===== src/rtl/writeback_stage.sv =====
// rtl/writeback_stage.sv - in-order retire queue with single-port register writeback; optional WB_RETIRE_COUNTER_EN
module writeback_stage #(
    parameter int          DEPTH      = 2,
    parameter logic [7:0]  HLT_OPCODE = 8'hF4
) (
    input  logic        clk,
    input  logic        reset,
    input  logic        validIn,
    output logic        canWritebackOut,
    input  logic [63:0] currentRipIn,
    input  logic [31:0] opcodeLengthIn,
    input  logic [7:0]  opcodeIn,
    input  logic [3:0]  destRegIn,
    input  logic        destRegValidIn,
    input  logic [63:0] destValIn,
    input  logic [3:0]  destRegSpecialIn,
    input  logic        destRegSpecialValidIn,
    input  logic [63:0] destSpecialValIn,
    output logic        regWrEnOut,
    output logic [3:0]  regWrAddrOut,
    output logic [63:0] regWrDataOut,
    output logic        commitValidOut,
    output logic [63:0] commitRipOut,
    output logic        haltedOut,
    output logic [63:0] retiredCountOut
);
    localparam int PW = (DEPTH > 1) ? $clog2(DEPTH) : 1;

    typedef struct packed {
        logic [63:0] rip;
        logic [31:0] len;
        logic [7:0]  opcode;
        logic [3:0]  destReg;
        logic        destRegValid;
        logic [63:0] destVal;
        logic [3:0]  destRegSpecial;
        logic        destRegSpecialValid;
        logic [63:0] destSpecialVal;
    } entry_t;

    typedef enum logic {WR_PRIMARY, WR_SPECIAL} state_t;

    entry_t         mem [DEPTH];
    logic [PW-1:0]  headPtr;
    logic [PW-1:0]  tailPtr;
    logic [PW:0]    count;
    state_t         state;
    state_t         nextState;

    entry_t         inEntry;
    entry_t         cur;
    logic           enq;
    logic           busy;
    logic           pop;
    logic           wrEn;
    logic [3:0]     wrAddr;
    logic [63:0]    wrData;

    assign canWritebackOut = (count < (PW+1)'(DEPTH)) && !haltedOut;
    assign enq             = validIn && canWritebackOut;

    assign inEntry = '{
        rip:                 currentRipIn,
        len:                 opcodeLengthIn,
        opcode:              opcodeIn,
        destReg:             destRegIn,
        destRegValid:        destRegValidIn,
        destVal:             destValIn,
        destRegSpecial:      destRegSpecialIn,
        destRegSpecialValid: destRegSpecialValidIn,
        destSpecialVal:      destSpecialValIn
    };

    // An empty queue works straight off the incoming entry so it retires the cycle after transfer.
    assign cur  = (count == '0) ? inEntry : mem[headPtr];
    assign busy = ((count != '0) || enq) && !haltedOut;

    always_comb begin
        pop       = 1'b0;
        nextState = state;
        wrEn      = 1'b0;
        wrAddr    = '0;
        wrData    = '0;
        if (busy) begin
            case (state)
                WR_PRIMARY: begin
                    if (cur.destRegValid) begin
                        wrEn   = 1'b1;
                        wrAddr = cur.destReg;
                        wrData = cur.destVal;
                        if (cur.destRegSpecialValid) nextState = WR_SPECIAL;
                        else                         pop       = 1'b1;
                    end else if (cur.destRegSpecialValid) begin
                        wrEn   = 1'b1;
                        wrAddr = cur.destRegSpecial;
                        wrData = cur.destSpecialVal;
                        pop    = 1'b1;
                    end else begin
                        pop = 1'b1;
                    end
                end
                WR_SPECIAL: begin
                    wrEn      = 1'b1;
                    wrAddr    = cur.destRegSpecial;
                    wrData    = cur.destSpecialVal;
                    pop       = 1'b1;
                    nextState = WR_PRIMARY;
                end
                default: nextState = WR_PRIMARY;
            endcase
        end
    end

    always_ff @(posedge clk) begin
        if (enq) mem[tailPtr] <= inEntry;
    end

    always_ff @(posedge clk) begin
        if (reset) begin
            headPtr        <= '0;
            tailPtr        <= '0;
            count          <= '0;
            state          <= WR_PRIMARY;
            regWrEnOut     <= 1'b0;
            regWrAddrOut   <= '0;
            regWrDataOut   <= '0;
            commitValidOut <= 1'b0;
            commitRipOut   <= '0;
            haltedOut      <= 1'b0;
        end else begin
            if (enq) tailPtr <= tailPtr + 1'b1;
            if (pop) headPtr <= headPtr + 1'b1;
            count          <= count + (PW+1)'(enq) - (PW+1)'(pop);
            state          <= nextState;
            regWrEnOut     <= wrEn;
            regWrAddrOut   <= wrAddr;
            regWrDataOut   <= wrData;
            commitValidOut <= pop;
            commitRipOut   <= pop ? (cur.rip + {32'b0, cur.len}) : '0;
            if (pop && (cur.opcode == HLT_OPCODE)) haltedOut <= 1'b1;
        end
    end

`ifdef WB_RETIRE_COUNTER_EN
    logic [63:0] retiredCount;

    always_ff @(posedge clk) begin
        if (reset)    retiredCount <= '0;
        else if (pop) retiredCount <= retiredCount + 64'd1;
    end

    assign retiredCountOut = retiredCount;
`else
    assign retiredCountOut = '0;
`endif

endmodule

===== config.mk =====
export PLATFORM = asap7
export DESIGN_NAME = writeback_stage
export DESIGN_NICKNAME = d
export VERILOG_FILES = /design/src/rtl/writeback_stage.sv
export SDC_FILE = /design/constraint.sdc
export NUM_CORES = 1
export LEC_CHECK = 0
export BUFFER_PORTS_ARGS = -buffer_cell BUFx2_ASAP7_75t_R
export CAP_MARGIN = 40
export CORE_UTILIZATION = 45
export CORNER = TC
export CTS_CLUSTER_SIZE = 24
export DETAILED_ROUTE_END_ITERATION = 6
export HOLD_SLACK_MARGIN = 10.0
export PLACE_DENSITY = 0.69
export SLEW_MARGIN = 30
export SYNTH_ARGS = -nofsm -noshare
export SYNTH_HDL_FRONTEND = slang
export SYNTH_SLANG_ARGS = --single-unit

===== constraint.sdc =====
# times in ps, capacitances in fF
create_clock -name clk -period 455 [get_ports clk]
set_input_delay 22.75 -clock clk [delete_from_list [all_inputs] [get_ports clk]]
set_output_delay 22.75 -clock clk [all_outputs]
set_load 2 [all_outputs]

Yosys cells after proc, flatten, opt, wreduce, memory -nomap -nowiden
Memories as Yosys holds them, arrays and structs flattened. A register that Yosys moved wholly into a read port is not among the register bits.
Cells that the tools add are included.
Widths: inputs -> output; s select.
{"block": "word_totals", "latch_bits": 0, "ram_bits": 484, "mem_count": 1, "romBits": 0, "in_bits": 245, "register_bits": 140}
{"memory": "mem", "words": 2, "word_bits": 242, "read_ports": 1, "rd_ports_with_merged_regs": 1, "wr": 1, "line_no": "43", "source": "entry_t mem [DEPTH];"}
{"block": "op_classes", "shifts": 0, "n_div": 0, "eq_ne": 1, "n_reduce_logical": 10, "add_sub_neg": 5, "multipliers": 0, "order_cmp": 1, "mux": 20, "bitwise": 3}
{"cell": "$mux 242", "n": 1}
{"cell": "$mux 64", "n": 2}
{"cell": "$pmux 64 s2", "n": 1}
{"cell": "$add 64x32->64", "n": 1}
{"cell": "$mux 1", "n": 10}
{"cell": "$eq 8x8->1 const B", "n": 1}
{"cell": "$mux 4", "n": 2}
{"cell": "$pmux 4 s2", "n": 1}
{"cell": "$pmux 1 s2", "n": 3}
{"cell": "$logic_and 1x1->1", "n": 4}
{"cell": "$reduce_or 2->1", "n": 2}
{"cell": "$not 1->1", "n": 3}
{"cell": "$add 1x1->1 const B", "n": 2}
{"cell": "$add 2x1->2", "n": 1}
{"cell": "$logic_not 2->1", "n": 1}
{"cell": "$lt 2x2->1 const B", "n": 1}
{"cell": "$reduce_bool 2->1", "n": 1}
{"cell": "$sub 2x1->2", "n": 1}
{"cell": "$logic_not 1->1", "n": 1}
{"cell": "$logic_or 1x1->1", "n": 1}

Logic depth before layout (Yosys ltp)
Gate-level depths: netlist of run 1.
{"block": "depth", "ltp_word": 8, "mapped_depth": 16, "depth_no_buf": 13}

Least setup slack after synthesis of run 1
No wires, ideal clock.
{"block": "synth_path", "kind": "reg-to-reg", "start": "register (tool-made name)", "end": "register commitRipOut[60]", "t_arrival_ps": 471.1, "stages_incl_launch_ff": 16, "slack_ps": -36.2, "required_ps": 434.8, "path_buffers": 5, "cell_sequence": "DFFHQNx1 -> BUFx12f -> BUFx12f -> BUFx4f -> BUFx6f -> OA211x2 -> AO21x1 -> XOR2x2 -> AND4x1 -> NAND3x1 -> OR4x1 -> OA222x2 -> NAND2x1 -> BUFx6f -> AO21x1 -> AND3x2"}
{"item": "to (signal assigned)", "line_no": "139", "source": "commitRipOut <= pop ? (cur.rip + {32'b0, cur.len}) : '0;"}
{"item": "to (decl)", "line_no": "23", "source": "output logic [63:0] commitRipOut,"}

==> results of run 1 <==
-- area by class of cell --
class,instances,area (um^2),area share [%]
clock buffer,56,14.5,2.34
clock inverter,9,1.66,0.268
inverter,356,15.7,2.53
multi-input combinational,2407,236,38.1
sequential,625,182,29.4
tap,293,8.54,1.38
tie,64,2.80,0.452
timing repair buffer,2033,158,25.5
-- critical path: cells and delay by family (launching register included) --
family	cells	cell delay, ps
buffers and inverters	3	73
DFF	1	79
and+or+nand+nor	7	204
AOI/OAI and AO/OA	3	98
xor gates and xnor gates	1	36
-- power by group through the flow --
stage / Combinational, W / Clock (W) / Sequential [W]
after floorplan: 0.00425 / 0 / 0.00355
after global placement: 0.00528 / 0 / 0.00361
after detailed placement: 0.00533 / 0 / 0.00361
after CTS: 0.00571 / 0.00129 / 0.00356
after global routing: 0.00623 / 0.00133 / 0.00361
final: 0.00599 / 0.00128 / 0.00357
-- layer usage --
layer	vias up	share of wire, %
M1	15873	-
M2	21123	35
M3	2764	50
M4	433	11
M5	0	3.8
M6	0	0
M7	-	0
-- cell usage in the layout, fill, tap and decap left out, types with 12 or more instances in the layout --
cell / instances
MAJx2: 32
TIELOx1: 64
OR2x2: 28
BUFx6f: 42
OR3x1: 81
BUFx3: 263
BUFx2: 1715
AO21x1: 642
AOI22x1: 16
AOI21x1: 24
OA211x2: 267
AND2x2: 137
DFFHQNx1: 621
NAND2x1: 274
NOR2x1: 519
XNOR2x2: 30
INVx1: 354
AND3x1: 123
AO221x1: 43
BUFx16f: 38
XOR2x2: 40
NAND3x1: 12
AND4x1: 24
-- stage by stage --
step / setup slack (ps) / util [%] / std cells / TNS, ps / cell area (um^2)
after floorplan: -27.5 / - / 3768 / -309 / 462
after global placement: -58.2 / 50.0 / 4433 / -1623 / 503
after detailed placement: -59.7 / 50.1 / 4437 / -1715 / 504
after CTS: -57.2 / 58.4 / 5409 / -1528 / 587
after global routing: -75.4 / 61.6 / 5843 / -2469 / 620
final: -63.5 / 61.6 / 5843 / -1926 / 620
-- what timing repair did --
item / 4_1_cts / 5_1_grt
hold buffers: 903 / 427
setup buffers: 1 / 5
pin swaps: 11 / 11
cloned: 3 / 2
setup endpoints to repair: 110 / 126
resized for setup: 17 / 10
endpoints found under the hold margin: 588 / 250
-- state kept, by name, summed over array words and instances, names as in the netlist, named ones only --
signal and flops:
mem 484, commitRipOut 64, regWrDataOut 64, regWrAddrOut 4, count 2, commitValidOut 1
haltedOut 1, headPtr 1, regWrEnOut 1, state 1, tailPtr 1
-- final timing paths --
path         cells after the start                     endpoint             startpoint
max                             14  commitRipOut[54]$_SDFF_PP0_              flip-flop
min reg2reg                      2        mem[0][239]$_DFFE_PP_  mem[0][239]$_DFFE_PP_
min                              6         mem[1][98]$_DFFE_PP_          destValIn[29]
max reg2reg                     14  commitRipOut[54]$_SDFF_PP0_              flip-flop
-- logic make-up after synthesis --
kind of cell	count (synthesis)	synth area share, %
buf+inv	675	8.83
flops	625	39.8
fa+ha+maj	33	0.961
other cells	1	0.00955
xor+xnor	70	2.45
simple gates	1238	24.1
compound gates	1063	23.8
==> summary.md, run 1 <==
| Metric | Value |
|---|---|
| Status | `complete, but fails checks` |
| Failing checks | `setup timing` |
| Grt total ovfl | `0` |
| Count leader, synth | `AO21x1` |
| Hold_ws | `17.5 ps` |
| RSZ-0062 raised after global routing | `true` |
| CTS Buf Count | `37` |
| # diodes | `0` |
| Rows | `117` |
| Final Worst Setup Slack | `-63.5 ps` |
| CP Launch Type | `flip-flop` |
| Vias in the first global route | `34.8k` |
| Psw | `0.00385 W` |
| Initial DRC Count | `905` |
| RePlAce Congestion | `0.590` |
| Async set or reset register ratio after synthesis | `0%` |
| GRT M2 Usage | `27.5%` |
| Final Hold Vio Count | `0` |
| Busiest grt layer | `M2` |
| First-pass GRT wire length | `17,900 um` |
| Relative slew slack | `24.3%` |
| CP Cell Sequence | `BUFx12f -> BUFx6f -> AND2x4 -> AO221x1 -> AND2x2 -> XNOR2x2 -> BUFx3 -> AND4x1 -> NAND2x1 -> OR4x1 -> OA222x2 -> NAND2x2 -> AND5x1 -> AO21x1` |
| Yosys cell types | `48` |
| Final Critical Period | `519 ps` |
| Buffers on Ports | `380` |
| Largest net degree at the start of global routing | `139` |
| Clock net sink count | `625` |
| WL/cell | `2.19 um` |
| VDD IR max | `6.54 mV` |
| PwrDens | `17,500 nW/um^2` |
| Nets@finish | `5,770` |
| # IOs | `445` |
| Via count | `40.2k` |
| Clock share of power | `11.8%` |
| Antenna viol nets, final | `0` |
| Fin crit share | `114%` |
| Sequential power share | `32.9%` |
| Crit. End Element | `flip-flop` |
| Sequential share of the synthesized area | `39.8%` |
| Die Ht | `33.9 um` |
| # fillers | `4,570` |
| Max Fclk | `1930 MHz` |
| Worst Path Required | `534 ps` |
| Wire length on M4 | `1440 um` |
| Crit-path max FO | `18` |
| # setup viols final | `61` |
| Routed wl M3 | `6390 um` |
| Share of layout cells above drive strength 1 | `48.8%` |
| Crit Path Class | `reg2reg` |
| Total power | `0.0108 W` |
| Largest cells by area after synthesis | `DFFHQNx1 (40%), AO21x1 (12%), NOR2x1 (9.9%)` |
| CTS tree | `done` |
| Via density | `6.88` |
| Clk slew on worst S/H paths | `18 ps` |
| H-Tree Depth | `2` |
| Die area | `1150 um^2` |
| Post-synthesis average cell area | `0.124 um^2` |
| Mapped Cells | `3,705` |
| Worst Path Arrival | `598 ps` |
| R2r setup slk | `-64 ps` |
| TritonRoute pass-1 iters | `4` |
| Clk Latency, worst-skew pair | `100 ps` |
| Max-slew violations | `0` |
| Mapped Area | `458 um^2` |
| Static Leak | `537 nW` |
| Syn-to-layout area delta | `35.3%` |
| Slowest-stage cell, CP | `DFFHQNx3` |
| Synth Warn # | `1` |
| Slowest stage delay, CP | `79 ps` |
| Root buf cell | `BUFx8` |
| Share of the synthesized area in the top cell type | `39.8%` |
| Switching Fraction | `35.5%` |
| Yosys reg bits | `625` |
| Commonest cells post-synth | `AO21x1 (651), DFFHQNx1 (625), NOR2x1 (519)` |
| Maxcap violations | `0` |
| Slew of the pin with the lowest slew margin | `242 ps` |
| DIE WIDTH | `33.9 um` |
| DRC | `0` |
| Core Region | `1010 um^2` |
| HPWL after DPL | `7440 um` |
| Starting Density | `45.5%` |
| DRT M2 WL | `4500 um` |
| Synth area leader | `DFFHQNx1` |
| Combinational power share | `55.2%` |
| Clock buffer depth | `3` |
| Post-Route WL | `12,800 um` |
| Synth Flop Type | `DFFHQNx1` |
| GRT Util Overall | `11.9%` |
| M3 Usage GRT | `24.6%` |
| Hold Crit Class | `in2reg` |
| P_int | `0.00699 W` |
| Clock Skew | `11.7 ps` |
| M4 Resource Use GR | `2.55%` |
Note: power is estimated with default switching activity, not from simulation.
==> run 2: changes to the inputs <==
- CELL_PAD_IN_SITES_DETAIL_PLACEMENT: default -> 1
- CELL_PAD_IN_SITES_GLOBAL_PLACEMENT: default -> 1
- CORE_UTILIZATION: 45 -> 42
- PLACE_DENSITY: 0.69 -> default
- PLACE_DENSITY_LB_ADDON: default -> 0.1
- SKIP_LAST_GASP: default -> 1
==> run 2 against run 1 <==
Against the previous run:
- non-clock buffer count increased by 85
- hold slack lost 1.3 ps
- critical endpoint is now commitRipOut[49]$_SDFF_PP0_
- the run still ends with setup timing unresolved
- design area rose by 1.9%
- global-route usage rose by 0.55 points
- count of clock-buffer cells in the layout grew 4
- clock skew rose by 1.3 ps
- largest cell class unchanged
- die area up 6.7%
==> summary.md, run 2 (same netlist as run 1, synthesis figures left out) <==
| Metric | Value |
|---|---|
| Status | `complete, but fails checks` |
| Failing checks | `setup timing` |
| Crit-path max FO | `27 (+9)` |
| Sequential power share | `32.0% (-0.9 points)` |
| Final Worst Setup Slack | `-75.5 ps (-12.0 ps)` |
| Worst Path Required | `536 ps (+2 ps)` |
| Stages on worst setup path | `14 (unchanged)` |
| M4 Resource Use GR | `2.61% (+0.068 points)` |
| Root buf cell | `BUFx8` |
| Worst path bufs/invs | `4 (+1)` |
| Fin crit share | `117% (+2.6 points)` |
| Static Leak | `555 nW (+3.3%)` |
| Crit. End Element | `flip-flop` |
| Clock share of power | `11.6% (-0.2 points)` |
| Slowest stage delay, CP | `80 ps (+2 ps)` |
| Largest net degree at the start of global routing | `71 (-49%)` |
| Switching Fraction | `35.8% (+0.28 points)` |
| Grt total ovfl | `0 (unchanged)` |
| TritonRoute pass-1 iters | `4 (unchanged)` |
| Share of layout cells above drive strength 1 | `49.8% (+1.0 points)` |
| Top reg by flops | `mem` |
| R2r setup slk | `-76 ps (-12 ps)` |
| Buffers on Ports | `380 (unchanged)` |
| Combinational power share | `56.3% (+1.1 points)` |
| GRT M2 Usage | `29.3% (+1.9 points)` |
| Via density | `6.93 (+0.71%)` |
| RSZ-0062 raised after global routing | `true` |
| First-pass GRT wire length | `19,700 um (+10%)` |
| CP Cell Sequence | `BUFx6f -> BUFx12f -> INVx13 -> BUFx6f -> AO221x1 -> NAND2x1 -> XOR2x2 -> AND4x1 -> AND2x2 -> AND4x1 -> OA211x2 -> OA211x2 -> XNOR2x2 -> NOR2x1` |
| CTS tree | `done` |
| Clock Skew | `13.1 ps (+1.32 ps)` |
| P_int | `0.00717 W (+2.6%)` |
| Largest registers | `mem: 484 flops, commitRipOut: 64 flops, regWrDataOut: 64 flops` |
| Slowest-stage cell, CP | `DFFHQNx3` |
| Hold Crit Class | `in2reg` |
| CTS Buf Count | `38 (+2.7%)` |
| Largest delay share family, worst path | `compound AO/OA/AOI/OAI gates` |
| Vias in the first global route | `36.5k (+4.6%)` |
| Clock net sink count | `625 (unchanged)` |
| GRT Util Overall | `12.4% (+0.55 points)` |
| Busiest grt layer | `M2` |
| Syn-to-layout area delta | `37.9%` |
| Final Hold Vio Count | `0 (unchanged)` |
| CP Launch Type | `flip-flop` |
| Clk slew on worst S/H paths | `19 ps (about the same)` |
| Post-Route WL | `14,800 um (+15%)` |
| Nets@finish | `5,855 (+1.5%)` |
| Clk Latency, worst-skew pair | `104 ps (+4 ps)` |
| Total power | `0.0112 W (+3.0%)` |
| VDD IR max | `5.91 mV (-9.6%)` |
| Worst Reg-to-Reg Cells | `14 (unchanged)` |
| RePlAce Congestion | `0.558 (-5.4%)` |
| Placed Area | `505 um^2 (+0.26%)` |
| Design Area, Final | `632 um^2 (+1.9%)` |
| R2r endpoint | `commitRipOut[49]$_SDFF_PP0_` |
| Max-slew violations | `0 (unchanged)` |
| Most frequent cells in the layout | `BUFx2 (1,750), AO21x1 (636), DFFHQNx1 (621)` |
| # IOs | `445 (unchanged)` |
| Core Region | `1090 um^2 (+8.0%)` |
| Clock buffer depth | `3 (unchanged)` |
| Hold_ws | `16.2 ps (-1.29 ps)` |
| # diodes | `0 (unchanged)` |
| Initial DRC Count | `780 (-14%)` |
| PwrDens | `17,700 nW/um^2 (+1.1%)` |
| Slew of the pin with the lowest slew margin | `237 ps (-5.05 ps)` |
| Commonest non-fill, non-tap cell in the layout | `BUFx2` |
| Max Fclk | `1880 MHz (-2.3%)` |
| HPWL after DPL | `8140 um (+9.5%)` |
| Via count | `41.2k (+2.4%)` |
| Psw | `0.00400 W (+3.9%)` |
| Starting Density | `42.1% (-3.4 points)` |
| Relative slew slack | `25.8% (+1.6 points)` |
| Worst Setup EP | `commitRipOut[49]$_SDFF_PP0_` |
| H-Tree Depth | `2 (unchanged)` |
| Worst Path Arrival | `612 ps (+14 ps)` |
| Final Critical Period | `531 ps (+12.0 ps)` |
| # setup viols final | `48 (-21%)` |
| WL/cell | `2.48 um (+13%)` |
| DRC | `0 (unchanged)` |
| DIE WIDTH | `35.0 um (+3.3%)` |
| Max FFs per register | `484 (unchanged)` |
| Die Ht | `35.0 um (+3.3%)` |
| Maxcap violations | `0 (unchanged)` |
| Rows | `122 (+4.3%)` |
| Crit Path Class | `reg2reg` |
| M3 Usage GRT | `26.3% (+1.7 points)` |
| Antenna viol nets, final | `0 (unchanged)` |
| Die area | `1230 um^2 (+6.7%)` |
==> run 2: cell types whose count changed in the layout (fill, tap and decap cells not counted), sizes merged <==
cell and delta:
INV -2, CKINVDC +1, BUF +89, NAND2 -1
==> run 2: worst min path at each step <==
stage / from / endpoint / cells past startpoint
2_1_floorplan: reset / count[1]$_SDFF_PP0_ / 1
3_3_place_gp: reset / count[1]$_SDFF_PP0_ / 2
3_5_place_dp: reset / count[1]$_SDFF_PP0_ / 2
4_1_cts: opcodeLengthIn[29] / mem[1][175]$_DFFE_PP_ / 2
5_1_grt: destSpecialValIn[28] / mem[0][28]$_DFFE_PP_ / 6
6_report: destRegIn[3] / mem[0][137]$_DFFE_PP_ / 6
==> run 2: area by class of cell <==
type,count,area [um^2]
clock inverters,8,1.76
tie cells,64,2.80
multi-input cells,2406,237
inverters,356,15.8
fillers,8444,455
repair buffers,2118,169
well taps,306,8.92
clock buffers,60,14.7
flip-flops and latches,625,182
==> run 2: through the flow <==
stage	util, %	TNS [ps]	setup slack (ps)	std cells
4_1_cts	54.3	-2039	-63.4	5438
5_1_grt	58.1	-3012	-86.8	5943
2_1_floorplan	-	-309	-27.5	3768
3_3_place_gp	46.4	-2798	-67.6	4448
3_5_place_dp	46.5	-3054	-73.4	4452
6_report	58.1	-2305	-75.5	5943
==> run 2: power by group through the flow <==
stage          clock (W)  sequential (W)  combinational [W]
2_1_floorplan          0         0.00355            0.00425
3_3_place_gp           0         0.00362            0.00535
3_5_place_dp           0         0.00362            0.00540
4_1_cts          0.00131         0.00356            0.00580
5_1_grt          0.00135         0.00362            0.00656
6_report         0.00130         0.00358            0.00629
==> run 2: tightest hold or removal path: cells and delay by family <==
family / cells / cell delay (ps)
compound gates: 1 / 21
buf+inv: 5 / 89
==> run 2: repair_timing <==
action | in CTS | in global routing
hold buffers | 907 | 458
endpoints found under the hold margin | 588 | 240
setup endpoints to repair | 129 | 126
setup buffers | 6 | 38
gates cloned | 5 | 10
pin swaps | 5 | 67
resized for setup | 26 | 78
==> run 2: layer usage <==
metal  share of wire, %  wire length [um]
M2                   38              5610
M3                   51              7510
M4                  8.2              1210
M5                  2.8               414
M6                    0                 0
M7                    0                 0
==> run 3: changes to the inputs <==
- CTS_BUF_LIST: default -> BUFx16f_ASAP7_75t_R
- SKIP_LAST_GASP: 1 -> default
==> run 3 against run 2 <==
Against the previous run:
- the run still ends with setup timing unresolved
- design area decreased by 3.3%
- combinational power shrank 3%
- worst setup slack better by 8.5 ps
==> summary.md, run 3 (same netlist as run 1, synthesis figures left out) <==
| Metric | Value |
|---|---|
| Status | `complete, but fails checks` |
| Failing checks | `setup timing` |
| # fillers | `8,357 (-1.0%)` |
| Clk Latency, worst-skew pair | `85 ps (-18 ps)` |
| Grt total ovfl | `0 (unchanged)` |
| Largest registers | `mem: 484 flops, commitRipOut: 64 flops, regWrDataOut: 64 flops` |
| H-Tree Depth | `2 (unchanged)` |
| Max Fclk | `1920 MHz (+1.6%)` |
| Static Leak | `532 nW (-4.1%)` |
| RSZ-0062 raised after global routing | `true` |
| Top reg by flops | `mem` |
| HPWL after DPL | `8140 um (unchanged)` |
| DRT M2 WL | `5400 um (-3.7%)` |
| # IOs | `445 (unchanged)` |
| Worst path bufs/invs | `2 (-2)` |
| Fin crit share | `115% (-1.9 points)` |
| Root buf cell | `BUFx16f` |
| Setup_tns | `-2123 ps (+183 ps)` |
| Slowest-stage cell, CP | `DFFHQNx3` |
| CP Cell Sequence | `BUFx6f -> BUFx12f -> NAND2x1 -> OA211x2 -> AO21x2 -> XOR2x2 -> AND5x2 -> AO221x1 -> AND4x1 -> OA211x2 -> OA211x2 -> AND3x1 -> OA21x2` |
| RePlAce Congestion | `0.558 (unchanged)` |
| Cell repeated most along the worst path | `OA211x2` |
| Initial DRC Count | `905 (+16%)` |
| Via density | `6.96 (+0.44%)` |
| Die Ht | `35.0 um (unchanged)` |
| Crit. End Element | `flip-flop` |
| GRT Util Overall | `12.5% (+0.11 points)` |
| # setup viols final | `53 (+10%)` |
| Core Region | `1090 um^2 (unchanged)` |
| DIE WIDTH | `35.0 um (unchanged)` |
| Placed Area | `505 um^2 (unchanged)` |
| Worst Path Required | `520 ps (-16 ps)` |
| Hold Crit Class | `in2reg` |
| Most frequent cells in the layout | `BUFx2 (1,522), AO21x1 (640), DFFHQNx1 (621)` |
| Largest delay share family, worst path | `compound AO/OA/AOI/OAI gates` |
| Vias in the first global route | `36.4k (-0.15%)` |
| CTS Buf Count | `38 (unchanged)` |
| Max-slew violations | `0 (unchanged)` |
| Buffers on Ports | `380 (unchanged)` |
| Syn-to-layout area delta | `33.4%` |
| Antenna viol nets, final | `0 (unchanged)` |
| Slowest stage delay, CP | `71 ps (-9 ps)` |
| Commonest non-fill, non-tap cell in the layout | `BUFx2` |
| Worst Path Arrival | `588 ps (-24 ps)` |
| VDD IR max | `5.62 mV (-4.9%)` |
| CP Launch Type | `flip-flop` |
| TritonRoute pass-1 iters | `7 (+3)` |
| WL/cell | `2.44 um (-1.8%)` |
| Routed wl M3 | `6980 um (-7.1%)` |
| Hold_ws | `17.9 ps (+1.66 ps)` |
| Slew of the pin with the lowest slew margin | `249 ps (+11.3 ps)` |
| # diodes | `0 (unchanged)` |
| Clock buffer depth | `3 (unchanged)` |
| Final Worst Setup Slack | `-67.0 ps (+8.49 ps)` |
| DRC | `0 (unchanged)` |
| Die area | `1230 um^2 (unchanged)` |
| Dpl cells | `4,452 (unchanged)` |
| Via count | `39.7k (-3.6%)` |
| CTS tree | `done` |
| Rows | `122 (unchanged)` |
| Largest net degree at the start of global routing | `71 (unchanged)` |
| Relative slew slack | `22.3% (-3.5 points)` |
| First-pass GRT wire length | `19,800 um (+0.58%)` |
| Clock net sink count | `625 (unchanged)` |
| Maxcap violations | `0 (unchanged)` |
| Clk slew on worst S/H paths | `16 ps (-3 ps)` |
| Final Hold Vio Count | `0 (unchanged)` |
| Clock Skew | `10.3 ps (-2.76 ps)` |
| Starting Density | `42.1% (unchanged)` |
| Share of layout cells above drive strength 1 | `47.3% (-2.4 points)` |
| Final cell count without fillers | `5,701 (-4.1%)` |
| Post-Route WL | `13,900 um (-5.8%)` |
| Crit-path max FO | `14 (-48%)` |
| Final Critical Period | `522 ps (-8.49 ps)` |
| Nets@finish | `5,613 (-4.1%)` |
| PwrDens | `17,900 nW/um^2 (+1.4%)` |
| Max FFs per register | `484 (unchanged)` |
| Design Area, Final | `611 um^2 (-3.3%)` |
| Wire length on M4 | `1180 um (-2.3%)` |
| Crit Path Class | `reg2reg` |
| Final core occ | `56.2% (-1.9 points)` |
run 3: metrics by stage:
step / worst slack [ps] / power, W
floorplan: -27.5 / 0.00780
global placement: -67.6 / 0.00896
detailed placement: -73.4 / 0.00902
CTS: -63.3 / 0.0107
finish: -67.0 / 0.0110
global route: -76.8 / 0.0113
run 3: worst paths after layout:
| kind | slack, ps | end | startpoint | cells past startpoint |
|---|---|---|---|---|
| max | -67 | commitRipOut[51]$_SDFF_PP0_ | flip-flop | 13 |
| min | 18 | mem[0][38]$_DFFE_PP_ | destSpecialValIn[38] | 5 |
| max reg2reg | -67 | commitRipOut[51]$_SDFF_PP0_ | flip-flop | 13 |
| min reg2reg | 71 | mem[0][169]$_DFFE_PP_ | mem[0][169]$_DFFE_PP_ | 2 |
run 3: routing by layer:
metal | share of wire [%] | GRT usage, % | vias to the layer above
M5 | 2.4 | 1.94 | 0
M4 | 8.5 | 2.54 | 308
M6 | 0 | 0 | 0
M1 | - | - | 15560
M2 | 39 | 29.6 | 21812
M7 | 0 | 0 | -
M3 | 50 | 26.6 | 1990
run 3: what timing repair did:
action / in CTS / in global routing
endpoints found under the setup margin: 129 / 122
hold buffers: 909 / 233
pin swaps: 8 / 30
endpoints found under the hold margin: 574 / 146
gates cloned: 8 / 3
resized for setup: 39 / 31
setup buffers: 15 / 14
run 3: cell type report:
| cell class | count | area [um^2] | share of cell area [%] |
|---|---|---|---|
| Clock buffer | 40 | 12.8 | 2.10 |
| Clock inverter | 28 | 2.86 | 0.468 |
| Tie cell | 64 | 2.80 | 0.458 |
| Multi-Input combinational cell | 2406 | 237 | 38.7 |
| Timing Repair inverter | 2 | 0.233 | 0.0382 |
| Timing Repair Buffer | 1874 | 149 | 24.3 |
| Sequential cell | 625 | 182 | 29.8 |
| Inverter | 356 | 15.8 | 2.58 |
| Tap cell | 306 | 8.92 | 1.46 |
run 3: power by group:
part | switching (W) | internal [W]
Combinational | 0.00277 | 0.00336
Clock | 0.000626 | 0.000629
Sequential | 0.000542 | 0.00303
run 3: worst min-delay path: cells and delay by family:
kind | cells | cell delay [ps]
buffers and inverters | 4 | 69
AOI/OAI and AO/OA | 1 | 21
